**src/rtl/pc_fetch_unit_pkg.sv**
```systemverilog
// rtl/pc_fetch_unit_pkg.sv - shared types and constants for the IF stage
package pc_fetch_unit_pkg;

    localparam int INST_ADDR_W = 32;
    localparam int INST_DATA_W = 32;

    localparam logic [31:0] NOP_INST      = 32'h0;
    localparam logic [31:0] ZERO_WORD     = 32'h0;
    localparam logic        REQ_ENABLE    = 1'b1;
    localparam logic        BRANCH_ENABLE = 1'b1;

    typedef enum logic [1:0] {
        IF_IDLE    = 2'd0,
        IF_FETCH   = 2'd1,
        IF_HOLD    = 2'd2,
        IF_DISCARD = 2'd3
    } if_state_e;

endpackage

```
**src/rtl/pc_fetch_unit_if_id_reg.sv**
```systemverilog
// rtl/pc_fetch_unit_if_id_reg.sv - IF/ID pipeline register with load, bubble and hold
module pc_fetch_unit_if_id_reg
    import pc_fetch_unit_pkg::*;
#(
    parameter int ADDR_W = INST_ADDR_W,
    parameter int DATA_W = INST_DATA_W
) (
    input  logic              clk_i,
    input  logic              rst_ni,
    input  logic              load_i,
    input  logic              bubble_i,
    input  logic [ADDR_W-1:0] pc_plus4_i,
    input  logic [DATA_W-1:0] inst_i,
    output logic [ADDR_W-1:0] pc_plus4_o,
    output logic [DATA_W-1:0] inst_o,
    output logic              valid_o
);

    logic [ADDR_W-1:0] pc_plus4_q;
    logic [DATA_W-1:0] inst_q;
    logic              valid_q;

    // A bubble keeps pc_plus4 so ID still sees the last real sequential address.
    always_ff @(posedge clk_i or negedge rst_ni) begin
        if (!rst_ni) begin
            pc_plus4_q <= ADDR_W'(ZERO_WORD);
            inst_q     <= DATA_W'(NOP_INST);
            valid_q    <= 1'b0;
        end else if (bubble_i) begin
            inst_q     <= DATA_W'(NOP_INST);
            valid_q    <= 1'b0;
        end else if (load_i) begin
            pc_plus4_q <= pc_plus4_i;
            inst_q     <= inst_i;
            valid_q    <= 1'b1;
        end
    end

    assign pc_plus4_o = pc_plus4_q;
    assign inst_o     = inst_q;
    assign valid_o    = valid_q;

endmodule

```
**src/rtl/pc_fetch_unit.sv**
```systemverilog
// rtl/pc_fetch_unit.sv - program counter, imem req/ack fetch FSM and IF/ID register
module pc_fetch_unit
    import pc_fetch_unit_pkg::*;
#(
    parameter int                ADDR_W   = INST_ADDR_W,
    parameter int                DATA_W   = INST_DATA_W,
    parameter logic [ADDR_W-1:0] RESET_PC = '0
) (
    input  logic              clk,
    input  logic              rst,
    input  logic              is_branch,
    input  logic [ADDR_W-1:0] branch_address,
    input  logic              stall_IF,
    output logic              imem_req,
    output logic [ADDR_W-1:0] imem_addr,
    input  logic              imem_ack,
    input  logic [DATA_W-1:0] imem_rdata,
    output logic [ADDR_W-1:0] pc_IF,
    output logic [ADDR_W-1:0] pc_plus4_ID,
    output logic [DATA_W-1:0] inst_ID,
    output logic              valid_ID
);

    if_state_e         state_q, state_d;
    logic [ADDR_W-1:0] pc_q, pc_d;
    logic [ADDR_W-1:0] req_addr_q, req_addr_d;
    logic [ADDR_W-1:0] imem_addr_q, imem_addr_d;
    logic [DATA_W-1:0] skid_q, skid_d;
    logic              imem_req_q, imem_req_d;
    logic [ADDR_W-1:0] pc_plus4, target;
    logic [DATA_W-1:0] ld_inst;
    logic              redir, ld, bub;
    logic              unused_addr_lsb;

    assign redir           = (is_branch == BRANCH_ENABLE) & valid_ID & ~stall_IF;
    assign target          = {branch_address[ADDR_W-1:2], 2'b00};
    assign pc_plus4        = pc_q + ADDR_W'(4);
    assign unused_addr_lsb = ^branch_address[1:0];

    always_comb begin
        state_d = state_q;
        pc_d    = pc_q;
        skid_d  = skid_q;
        ld_inst = imem_rdata;
        ld      = 1'b0;
        bub     = 1'b0;
        case (state_q)
            IF_IDLE: state_d = IF_FETCH;
            IF_FETCH: begin
                if (imem_ack) begin
                    if (redir) begin
                        pc_d = target;
                        bub  = 1'b1;
                    end else if (!stall_IF) begin
                        ld   = 1'b1;
                        pc_d = pc_plus4;
                    end else begin
                        skid_d  = imem_rdata;
                        state_d = IF_HOLD;
                    end
                end else if (redir) begin
                    pc_d    = target;
                    bub     = 1'b1;
                    state_d = IF_DISCARD;
                end else if (!stall_IF) begin
                    bub = 1'b1;
                end
            end
            IF_HOLD: begin
                if (redir) begin
                    pc_d    = target;
                    bub     = 1'b1;
                    state_d = IF_FETCH;
                end else if (!stall_IF) begin
                    ld      = 1'b1;
                    ld_inst = skid_q;
                    pc_d    = pc_plus4;
                    state_d = IF_FETCH;
                end
            end
            IF_DISCARD: begin
                // The outstanding handshake must finish; its data is wrong-path.
                if (redir) pc_d = target;
                bub = ~stall_IF;
                if (imem_ack) state_d = IF_FETCH;
            end
            default: state_d = IF_IDLE;
        endcase
    end

    assign req_addr_d  = (state_q == IF_FETCH) ? pc_q : req_addr_q;
    assign imem_req_d  = (state_d == IF_FETCH || state_d == IF_DISCARD) ? REQ_ENABLE : ~REQ_ENABLE;
    assign imem_addr_d = (state_d == IF_DISCARD) ? req_addr_d : pc_d;

    always_ff @(posedge clk or negedge rst) begin
        if (!rst) begin
            state_q     <= IF_IDLE;
            pc_q        <= RESET_PC;
            req_addr_q  <= RESET_PC;
            skid_q      <= DATA_W'(NOP_INST);
            imem_req_q  <= 1'b0;
            imem_addr_q <= RESET_PC;
        end else begin
            state_q     <= state_d;
            pc_q        <= pc_d;
            req_addr_q  <= req_addr_d;
            skid_q      <= skid_d;
            imem_req_q  <= imem_req_d;
            imem_addr_q <= imem_addr_d;
        end
    end

    assign imem_req  = imem_req_q;
    assign imem_addr = imem_addr_q;
    assign pc_IF     = pc_q;

    pc_fetch_unit_if_id_reg #(
        .ADDR_W (ADDR_W),
        .DATA_W (DATA_W)
    ) u_if_id (
        .clk_i      (clk),
        .rst_ni     (rst),
        .load_i     (ld),
        .bubble_i   (bub),
        .pc_plus4_i (pc_plus4),
        .inst_i     (ld_inst),
        .pc_plus4_o (pc_plus4_ID),
        .inst_o     (inst_ID),
        .valid_o    (valid_ID)
    );

endmodule

```
**config.mk**
```make
export PLATFORM = asap7
export DESIGN_NAME = pc_fetch_unit
export DESIGN_NICKNAME = d
export VERILOG_FILES = /design/src/rtl/pc_fetch_unit_pkg.sv /design/src/rtl/pc_fetch_unit_if_id_reg.sv /design/src/rtl/pc_fetch_unit.sv
export SDC_FILE = /design/constraint.sdc
export NUM_CORES = 1
export LEC_CHECK = 0
export CELL_PAD_IN_SITES_DETAIL_PLACEMENT = 1
export CELL_PAD_IN_SITES_GLOBAL_PLACEMENT = 2
export CORE_ASPECT_RATIO = 0.8
export CORE_UTILIZATION = 45
export CORNER = BC
export CTS_BUF_LIST = BUFx4_ASAP7_75t_R
export CTS_CLUSTER_DIAMETER = 25
export CTS_CLUSTER_SIZE = 20
export DETAILED_ROUTE_END_ITERATION = 10
export DONT_BUFFER_PORTS = 1
export PLACE_DENSITY_LB_ADDON = 0.1
export SLEW_MARGIN = 25
export SYNTH_ARGS = -nofsm -noshare
export SYNTH_HDL_FRONTEND = slang
export SYNTH_SLANG_ARGS = --single-unit
```
**constraint.sdc**
```tcl
# times in ps, capacitances in fF
create_clock -name clk -period 400 [get_ports clk]
set_input_delay 20 -clock clk [delete_from_list [all_inputs] [get_ports clk]]
set_output_delay 20 -clock clk [all_outputs]
set_load 1 [all_outputs]
```
==> qor.yml, run 1 <==
run_status:
  status: "finished, final reports clean"
worst_hold_path:
  holdPathStages: 4
  hold_path.class: "in -> reg"
  min_from: "is_branch"
  min_to: "pc_IF[20]$_DFF_PN0_"
yosys:
  async_flop_share_pct: 100.0
  synthFlopType: "DFFASRHQNx1"
  seq_area_frac_synth_pct: 52.11
  synth_compound_area_share_pct: 23.35
  synthesis.area_sq_um: 141.8
  synth_comb_area_leader: "compound AO/OA/AOI/OAI gates"
  ys_ff_latch: 195
  synthAdderAreaFrac_pct: 0
  yosys_warnings: 1
  avgSynthCellArea_sq_um: 0.1492
  yosys.area_share.xor_xnor_pct: 0.5653
  syn-instance-count: 951
  synth_cell_types: 38
  yosys.area_share.simple_pct: 16.22
finish:
  syn_to_final_growth_pct: 20.89
  layout.nets: 1421
  diodes: 0
  mostFrequentLayoutCells: "BUFx2, DFFASRHQNx1, TIEHIx1"
  final_layout_size_suffix_gt1_share_pct: 30.43
  layout_commonest_cell: "BUFx2"
detailed_routing:
  first_pass_iters: 4
  via_per_inst: 7.315
  drc: 0
  antenna_left: 0
  dr_total_vias: 10830
  routed_wirelength_mm: 3.779
  drtIter0Drc: 203
  post_drt_wl_per_cell_um: 2.553
die:
  io_pins: 199
  rows: 58
  start_util_pct: 45.71
  fp.dieH_um: 17.88
  core_area_sq_um: 310.4
  die_x_um: 21.85
  fp.dieArea_sq_um: 390.7
critical_path:
  r2r_cells: 8
  max_stage_delay_ps: 75
  ff2ff_setup_slack_ps: 89
  start_kind: "register"
  reg2reg_from: "state_q[1]$_DFF_PN0_"
  worst_ep_required_time_ps: 454
  reg2reg_to: "pc_IF[20]$_DFF_PN0_"
  path_class: "reg -> reg"
  worstPathCellList: "AOI21x1 -> AO211x2 -> AO31x2 -> AO21x1 -> AO21x1 -> BUFx2 -> NAND2x1 -> BUFx2"
  crit_fanout: 36
  arrival_ps: 365
  cp_slowest_cell: "DFFASRHQNx1"
  endpoint_kind: "register"
  startpoint: "state_q[1]$_DFF_PN0_"
clock_tree:
  cts.reportedPaths.clkPinSlew_ps: 21
  cts_tree: "built"
  clock_sinks: 195
  cts_buffers: 17
  root_buffer: "BUFx4"
  htreeDepth: 4
  clock_latency_ps: 59
  clockBufferDepth: 2
power:
  vdd_drop_max_mv: 3.662
  p_leak_nw: 75.11
  power-per-cell-area_nw_per_um2: 16880
sta:
  max_freq_mhz: 3214
  worst_pin_slew_ps: 204.9
  report.final.hold_viol_count: 0
  fin_crit_sh_pct: 77.78
  clock_skew_ps: 5.156
  finalSetupViolations: 0
  period_minus_slack_ps: 311.1
  holdWs_ps: 3.052
  fin_tns_setup_ps: 0
  rsz0062_at_grt: "no"
  slew_headroom_pct: 35.97
  finalMaxSlewViolations: 0
placement:
  port-buffer-count: 0
  globalplace.congestion: 0.5546
  hpwlAfterDp_mm: 2.444
grt:
  grt_max_degree: 194
  grt_pass1_wl_mm: 5.698
  globalRoute.totalOverflow: 0
  grt_usage_pct: 11.60
  grt_pass1_vias: 10010
run:
  drv_cap: 0
==> layer usage <==
metal | part of all wire [%] | wire (um) | global-route usage, %
M2 | 39 | 1468 | 27.50
M3 | 47 | 1758 | 22.42
M4 | 11 | 419 | 4.664
M5 | 3.5 | 131 | 2.625
M6 | 0 | 0 | 0
M7 | 0 | 0 | 0
==> through the flow <==
step                      utilization (%)  cells  cell area, sq um  power, mW  setup WS (ps)
after floorplan                         -   1145             150.3      2.201          155.6
after global placement              48.29   1207             149.9      2.322          113.2
after detailed placement            48.36   1208             150.1      2.334          110.0
after CTS                           54.90   1472             170.4      2.894          92.92
after global routing                55.25   1480             171.5      2.999          82.27
final                               55.25   1480             171.5      2.894          88.86
==> cell usage after synthesis, types with 2 or more instances <==
master,number,area [sq um]
AO21x1,105,9.185
AOI22x1,4,0.5832
OA31x2,2,0.4374
AO32x1,10,1.166
AND2x2,46,4.024
OR3x1,14,1.225
OAI21x1,42,4.899
NAND2x1,91,7.961
AOI211x1,3,0.5249
DFFASRHQNx1,195,73.92
AND3x1,15,1.312
OR4x1,22,2.245
AOI221x1,5,1.021
AND4x1,8,0.8165
OR2x2,12,1.050
AO221x1,9,1.312
XNOR2x2,5,0.8019
AOI21x1,7,0.8165
OA211x2,5,0.5832
BUFx3,2,0.1750
OR5x1,3,0.3499
OA21x2,49,5.001
INVx1,138,6.036
AO22x1,40,5.249
BUFx2,59,4.301
AO222x2,2,0.3499
AO31x2,3,0.6998
OAI22x1,4,0.5832
NOR2x1,39,3.412
AO211x2,2,0.4666
BUFx6f,3,0.4374
==> critical path: cells and delay by family, from the launching register on <==
| family | cells | cell delay, ps |
|---|---|---|
| buffers and inverters | 2 | 27 |
| AND/OR/NAND/NOR | 1 | 6 |
| AO/OA/AOI/OAI | 5 | 189 |
| flip-flops | 1 | 75 |
==> worst max-delay path by stage <==
stage,endpoint,slack (ps)
2_1_floorplan,imem_addr[28]$_DFF_PN0_,156
3_3_place_gp,imem_addr[22]$_DFF_PN0_,113
3_5_place_dp,imem_addr[22]$_DFF_PN0_,110
4_1_cts,pc_IF[20]$_DFF_PN0_,93
5_1_grt,pc_IF[20]$_DFF_PN0_,82
6_report,pc_IF[20]$_DFF_PN0_,89
==> state kept, by name (all words and copies together), names as in the netlist <==
name	flops
u_if_id.inst_o	32
pc_IF	32
imem_addr	32
state_q	2
u_if_id.pc_plus4_o	32
req_addr_q	32
skid_q	32
u_if_id.valid_o	1
==> power breakdown <==
part	switching, mW	internal [mW]
logic	0.609	0.575
registers	0.220	1.09
clock network	0.253	0.149
total	1.08	1.81
==> cell type report <==
type,count,area (sq um)
flip-flops and latches,195,73.92
clock buffers,23,2.347
repair buffers,252,19.36
inverters,138,6.036
multi-input cells,553,57.02
clock inverters,8,0.8748
fillers,2211,138.9
tie cells,195,8.529
well taps,116,3.383
==> timing repair <==
action | 4_1_cts | 5_1_grt
hold endpoints to repair | 318 | 42
setup buffers | 0 | 0
hold buffers | 233 | 6
==> kinds of logic after synthesis <==
group / count (synthesis)
simple gates: 254
compound gates: 294
xor+xnor: 5
other cells: 1
buf+inv: 202
flops: 195
No activity file was read; power rests on OpenSTA's default activity.
==> run 2, diff against run 1 <==
- ABC_AREA: unset -> 1
- CORE_UTILIZATION: 45 -> 39
- clock period: 400 -> 280 ps (I/O delays scaled with it)
==> qor.yml, run 2 <==
run_status:
  status: "finished, final reports clean"
power:
  vdd_drop_max_mv: 5.961
  p_leak_nw: 87.74
  power-per-cell-area_nw_per_um2: 22920
  power_mw: 4.328
critical_path:
  start_kind: "register"
  crit_fanout: 13
  cp_slowest_cell: "DFFASRHQNx1"
  path_class: "reg -> reg"
  worst_path_most_repeated_cell: "NOR2x1"
  endpoint_kind: "register"
  worstPathCellList: "BUFx3 -> AND2x4 -> NOR2x1 -> INVx1 -> NOR2x1 -> NOR2x1 -> AOI221x1 -> BUFx2 -> OAI21x1 -> NAND2x1 -> BUFx2 -> AOI21x1"
  worst_ep_required_time_ps: 326
  arrival_ps: 310
  max_stage_delay_ps: 50
detailed_routing:
  antenna_left: 0
  via_per_inst: 6.926
  first_pass_iters: 4
  routed_wirelength_mm: 4.185
  drtIter0Drc: 270
  post_drt_wl_per_cell_um: 2.429
  dr_total_vias: 11930
  drc: 0
placement:
  placed_cells: 1417
  place_ws_ps: 22.32
  hpwlAfterDp_mm: 2.774
  place_area_sq_um: 165.3
  port-buffer-count: 0
  globalplace.congestion: 0.5694
grt:
  m4_usage_pct: 3.824
  grt_usage_pct: 10.55
  globalRoute.totalOverflow: 0
  grt_pass1_vias: 11220
  grt_max_degree: 150
  busiest_layer: "M2"
  grt_pass1_wl_mm: 6.243
  gr-usage-m3_pct: 20.43
  grtUsagem2_pct: 25.07
finish:
  layout_commonest_cell: "BUFx2"
  diodes: 0
  regArea_sq_um: 73.92
  syn_to_final_growth_pct: 21.02
  nFillCells: 2766
  multi_input_area_sq_um: 67.90
  instances_no_fill: 1723
  final_layout_size_suffix_gt1_share_pct: 28.25
  layout.nets: 1650
  mostFrequentLayoutCells: "BUFx2, DFFASRHQNx1, TIEHIx1"
  post-route-cell-area_sq_um: 188.8
yosys:
  yosys-top-cells-count: "DFFASRHQNx1, INVx1, NOR2x1"
  synth_compound_area_share_pct: 21.65
  async_flop_share_pct: 100.0
  avgSynthCellArea_sq_um: 0.1371
  synth_comb_area_leader: "compound AO/OA/AOI/OAI gates"
  yosys.area_share.simple_pct: 21.34
  synth_cell_types: 36
  synthFlopType: "DFFASRHQNx1"
  synthAdderAreaFrac_pct: 0
  syn-instance-count: 1138
  yosys_warnings: 1
  synth_most_common_cell: "DFFASRHQNx1"
  yosys-top-cells-area: "DFFASRHQNx1, NOR2x1, AO21x1"
  synth.largest_area_cell: "DFFASRHQNx1"
  synthesis.area_sq_um: 156.0
  seq_area_frac_synth_pct: 47.37
  ys_ff_latch: 195
  yosys.area_share.xor_xnor_pct: 0.5233
  yosysTopAreaCellShare_pct: 47.37
clock_tree:
  htreeDepth: 4
  clock_sinks: 195
  clock_latency_ps: 60
  cts.reportedPaths.clkPinSlew_ps: 22
  clockBufferDepth: 2
  cts_tree: "built"
  cts_buffers: 17
  root_buffer: "BUFx4"
die:
  io_pins: 199
  fp.dieArea_sq_um: 484.6
  core_area_sq_um: 391.4
  die_x_um: 24.36
  start_util_pct: 39.87
  fp.dieH_um: 19.89
  rows: 65
sta:
  finalSetupViolations: 0
  finalMaxSlewViolations: 0
  setup_slack_ps: 16.05
  fin_crit_sh_pct: 94.27
  slew_headroom_pct: 50.57
  period_minus_slack_ps: 264.0
  worst_pin_slew_ps: 158.2
  fin_tns_setup_ps: 0
  clock_skew_ps: 4.728
  max_freq_mhz: 3789
  rsz0062_at_grt: "no"
  report.final.hold_viol_count: 0
run:
  drv_cap: 0
worst_hold_path:
  hold_path.class: "in -> reg"
run 2: cell types whose count changed after synthesis, sizes merged, moves of 20 or more:
cell | previous run | this run
INV | 138 | 190
OR2 | 13 | 35
AO21 | 106 | 131
OR4 | 22 | 2
OA21 | 49 | 17
NOR2 | 39 | 161
AOI21 | 7 | 60
AO22 | 40 | 16
run 2: where the power goes:
group / total (mW) / leakage (nW) / internal (mW) / switching (mW)
sequential: 1.88 / 22.0 / 1.56 / 0.321
clock: 0.552 / 2.00 / 0.182 / 0.370
combinational: 1.90 / 63.8 / 0.807 / 1.09
total: 4.33 / 87.7 / 2.55 / 1.78
run 2: cells by family after synthesis:
group	after synthesis
compound gates	311
flops	195
simple gates	366
other cells	1
xor+xnor	5
buf+inv	260
run 2: worst max-delay path: cells and delay by family, from the launching register on:
| family | cells | cell delay, ps |
|---|---|---|
| compound gates | 3 | 29 |
| buf+inv | 4 | 72 |
| flops | 1 | 50 |
| simple gates | 5 | 93 |
run 2: area by class of cell:
type	count	share of cell area, %
Sequential cell	195	39.15
Multi-Input combinational cell	682	35.96
Timing Repair Buffer	300	12.37
Inverter	190	4.525
Tie cell	195	4.517
Tap cell	130	2.008
Clock buffer	19	1.027
Clock inverter	12	0.4478
run 2: repair_timing:
action / 4_1_cts / 5_1_grt
endpoints found under the setup margin: 0 / 18
endpoints found under the hold margin: 324 / 10
hold buffers: 263 / 6
setup buffers: 0 / 4
run 2: final timing paths:
kind / start / endpoint / slack (ps) / depth (start not counted)
worst max-delay path: state_q[1]$_DFF_PN0_ / imem_addr[21]$_DFF_PN0_ / 16 / 12
worst min-delay path: imem_rdata[28] / skid_q[28]$_DFFE_PN0P_ / 5 / 6
worst max register to register: state_q[1]$_DFF_PN0_ / imem_addr[21]$_DFF_PN0_ / 16 / 12
worst min register to register: skid_q[16]$_DFFE_PN0P_ / skid_q[16]$_DFFE_PN0P_ / 39 / 1
max in group asynchronous: rst / u_if_id.inst_o[18]$_DFFE_PN0P_ / 157 / 8
min in group asynchronous: rst / req_addr_q[20]$_DFF_PN0_ / 6 / 6
run 2: metrics by stage:
stage / util [%] / hold WS [ps]
finish: 48.24 / 4.844
global route: 48.24 / 0.1348
global placement: 42.22 / 4.991
floorplan: - / -2.904
CTS: 47.86 / 0.01049
detailed placement: 42.22 / 4.950
run 2: metal layers:
layer  up-vias  wire [um]
M1        4307          -
M7           -          0
M5           0        154
M3         657       1953
M4         161        362
M6           0          0
M2        6808       1714
==> run 3, diff against run 2 <==
==> constraint.sdc (replaced) <==
# times in ps, capacitances in fF
create_clock -name clk -period 280 [get_ports clk]
set_input_delay 14 -clock clk [delete_from_list [all_inputs] [get_ports clk]]
set_output_delay 14 -clock clk [all_outputs]
set_load 2 [all_outputs]
==> qor.yml, run 3 (same netlist as run 2, synthesis figures left out) <==
clock_tree:
  cts_tree: "built"
  clock_latency_ps: 60
  clockBufferDepth: 2
  root_buffer: "BUFx4"
  htreeDepth: 4
  clock_sinks: 195
  cts_buffers: 17
  cts.reportedPaths.clkPinSlew_ps: 22
power:
  power_mw: 4.425
  power-per-cell-area_nw_per_um2: 23500
  vdd_drop_max_mv: 5.579
  p_leak_nw: 87.10
finish:
  mostFrequentLayoutCells: "BUFx2, DFFASRHQNx1, TIEHIx1"
  diodes: 0
  layout_commonest_cell: "BUFx2"
  layout.nets: 1644
  instances_no_fill: 1718
  final_layout_size_suffix_gt1_share_pct: 28.02
  nFillCells: 2744
  syn_to_final_growth_pct: 20.67
  fin_util_pct: 48.11
critical_path:
  ff2ff_setup_slack_ps: 5
  endpoint: "u_if_id.inst_o[21]$_DFFE_PN0P_"
  r2r_cells: 10
  crit_fanout: 46
  reg2reg_to: "u_if_id.inst_o[21]$_DFFE_PN0P_"
  reg2reg_from: "u_if_id.valid_o$_DFFE_PN0P_"
  start_kind: "register"
  arrival_ps: 322
  endpoint_kind: "register"
  worst_ep_required_time_ps: 327
  startpoint: "u_if_id.valid_o$_DFFE_PN0P_"
  path_class: "reg -> reg"
placement:
  port-buffer-count: 0
  hpwlAfterDp_mm: 2.740
  placed_cells: 1414
  globalplace.congestion: 0.5795
sta:
  finalSetupViolations: 0
  finalMaxSlewViolations: 0
  max_freq_mhz: 3640
  clock_skew_ps: 4.610
  worst_pin_slew_ps: 174.9
  fin_tns_setup_ps: 0
  slew_headroom_pct: 45.35
  report.final.hold_viol_count: 0
  rsz0062_at_grt: "no"
  period_minus_slack_ps: 274.7
  fin_crit_sh_pct: 98.10
die:
  fp.dieArea_sq_um: 484.6
  start_util_pct: 39.87
  die_x_um: 24.36
  fp.dieH_um: 19.89
  core_area_sq_um: 391.4
  rows: 65
  io_pins: 199
run:
  drv_cap: 0
detailed_routing:
  antenna_left: 0
  dr_total_vias: 11900
  via_per_inst: 6.925
  first_pass_iters: 4
  post_drt_wl_per_cell_um: 2.429
  drc: 0
  routed_wirelength_mm: 4.173
  drtIter0Drc: 237
grt:
  globalRoute.totalOverflow: 0
  grt_max_degree: 181
  grt_pass1_wl_mm: 6.242
  grt_pass1_vias: 11090
  grt_usage_pct: 10.54
worst_hold_path:
  hold_path.class: "in -> reg"
run_status:
  status: "finished, final reports clean"
-- run 3: cell count changes in the layout (fill, tap and decap cells not counted), sizes merged --
cell  delta
INV      +1
BUF      -6
-- run 3: worst max-delay path, cell delays in order (launching register included) --
cell and delay, ps:
DFFASRHQNx1 46, INVx2 11, NAND2x1 17, NOR2x1 14, BUFx6f 24, NOR2x2 16
BUFx6f 20, OR2x2 29, BUFx2 13, AO32x1 17, BUFx2 14
-- run 3: repair_timing --
item | in CTS | in global routing
setup buffers | 0 | 3
endpoints found under the hold margin | 324 | 28
hold buffers | 260 | 7
setup endpoints to repair | 0 | 19
-- run 3: worst min-delay path by stage --
stage                       from                        to  slack (ps)  cells after the start
3_3_place_gp                 rst   imem_addr[17]$_DFF_PN0_           6                      0
4_1_cts        branch_address[4]        pc_IF[4]$_DFF_PN0_         0.1                      6
6_report                stall_IF        pc_IF[0]$_DFF_PN0_           3                      4
5_1_grt           imem_rdata[20]    skid_q[20]$_DFFE_PN0P_         0.4                      6
2_1_floorplan                rst    imem_addr[0]$_DFF_PN0_          -3                      0
3_5_place_dp                 rst  req_addr_q[19]$_DFF_PN0_           5                      0
-- run 3: final cells by class --
class | count | area [sq um] | share of cell area (%)
sequential | 195 | 73.92 | 39.26
multi-input combinational | 682 | 67.96 | 36.09
timing repair buffer | 294 | 22.74 | 12.08
inverter | 190 | 8.529 | 4.530
tie | 195 | 8.529 | 4.530
tap | 130 | 3.791 | 2.013
clock buffer | 19 | 1.939 | 1.030
clock inverter | 13 | 0.8748 | 0.4646
-- run 3: stage by stage --
step	instance area [sq um]	setup slack [ps]	hold WS, ps
floorplan	164.5	62.45	-2.904
global placement	164.9	31.97	5.675
detailed placement	164.9	32.10	5.094
CTS	186.8	4.406	0.1432
global route	188.3	3.076	0.4353
finish	188.3	5.307	3.146
-- run 3: power breakdown --
part	internal, mW	switching, mW
Sequential	1.56	0.321
Combinational	0.802	1.19
Clock	0.182	0.373
-- run 3: layer usage --
layer | global-route usage (%) | up-vias | wire length [um]
M1 | - | 4297 | -
M2 | 24.69 | 6779 | 1657
M3 | 20.31 | 656 | 1953
M4 | 4.162 | 161 | 394
M5 | 2.621 | 2 | 163
M6 | 0 | 2 | 0
M7 | 0 | - | 4
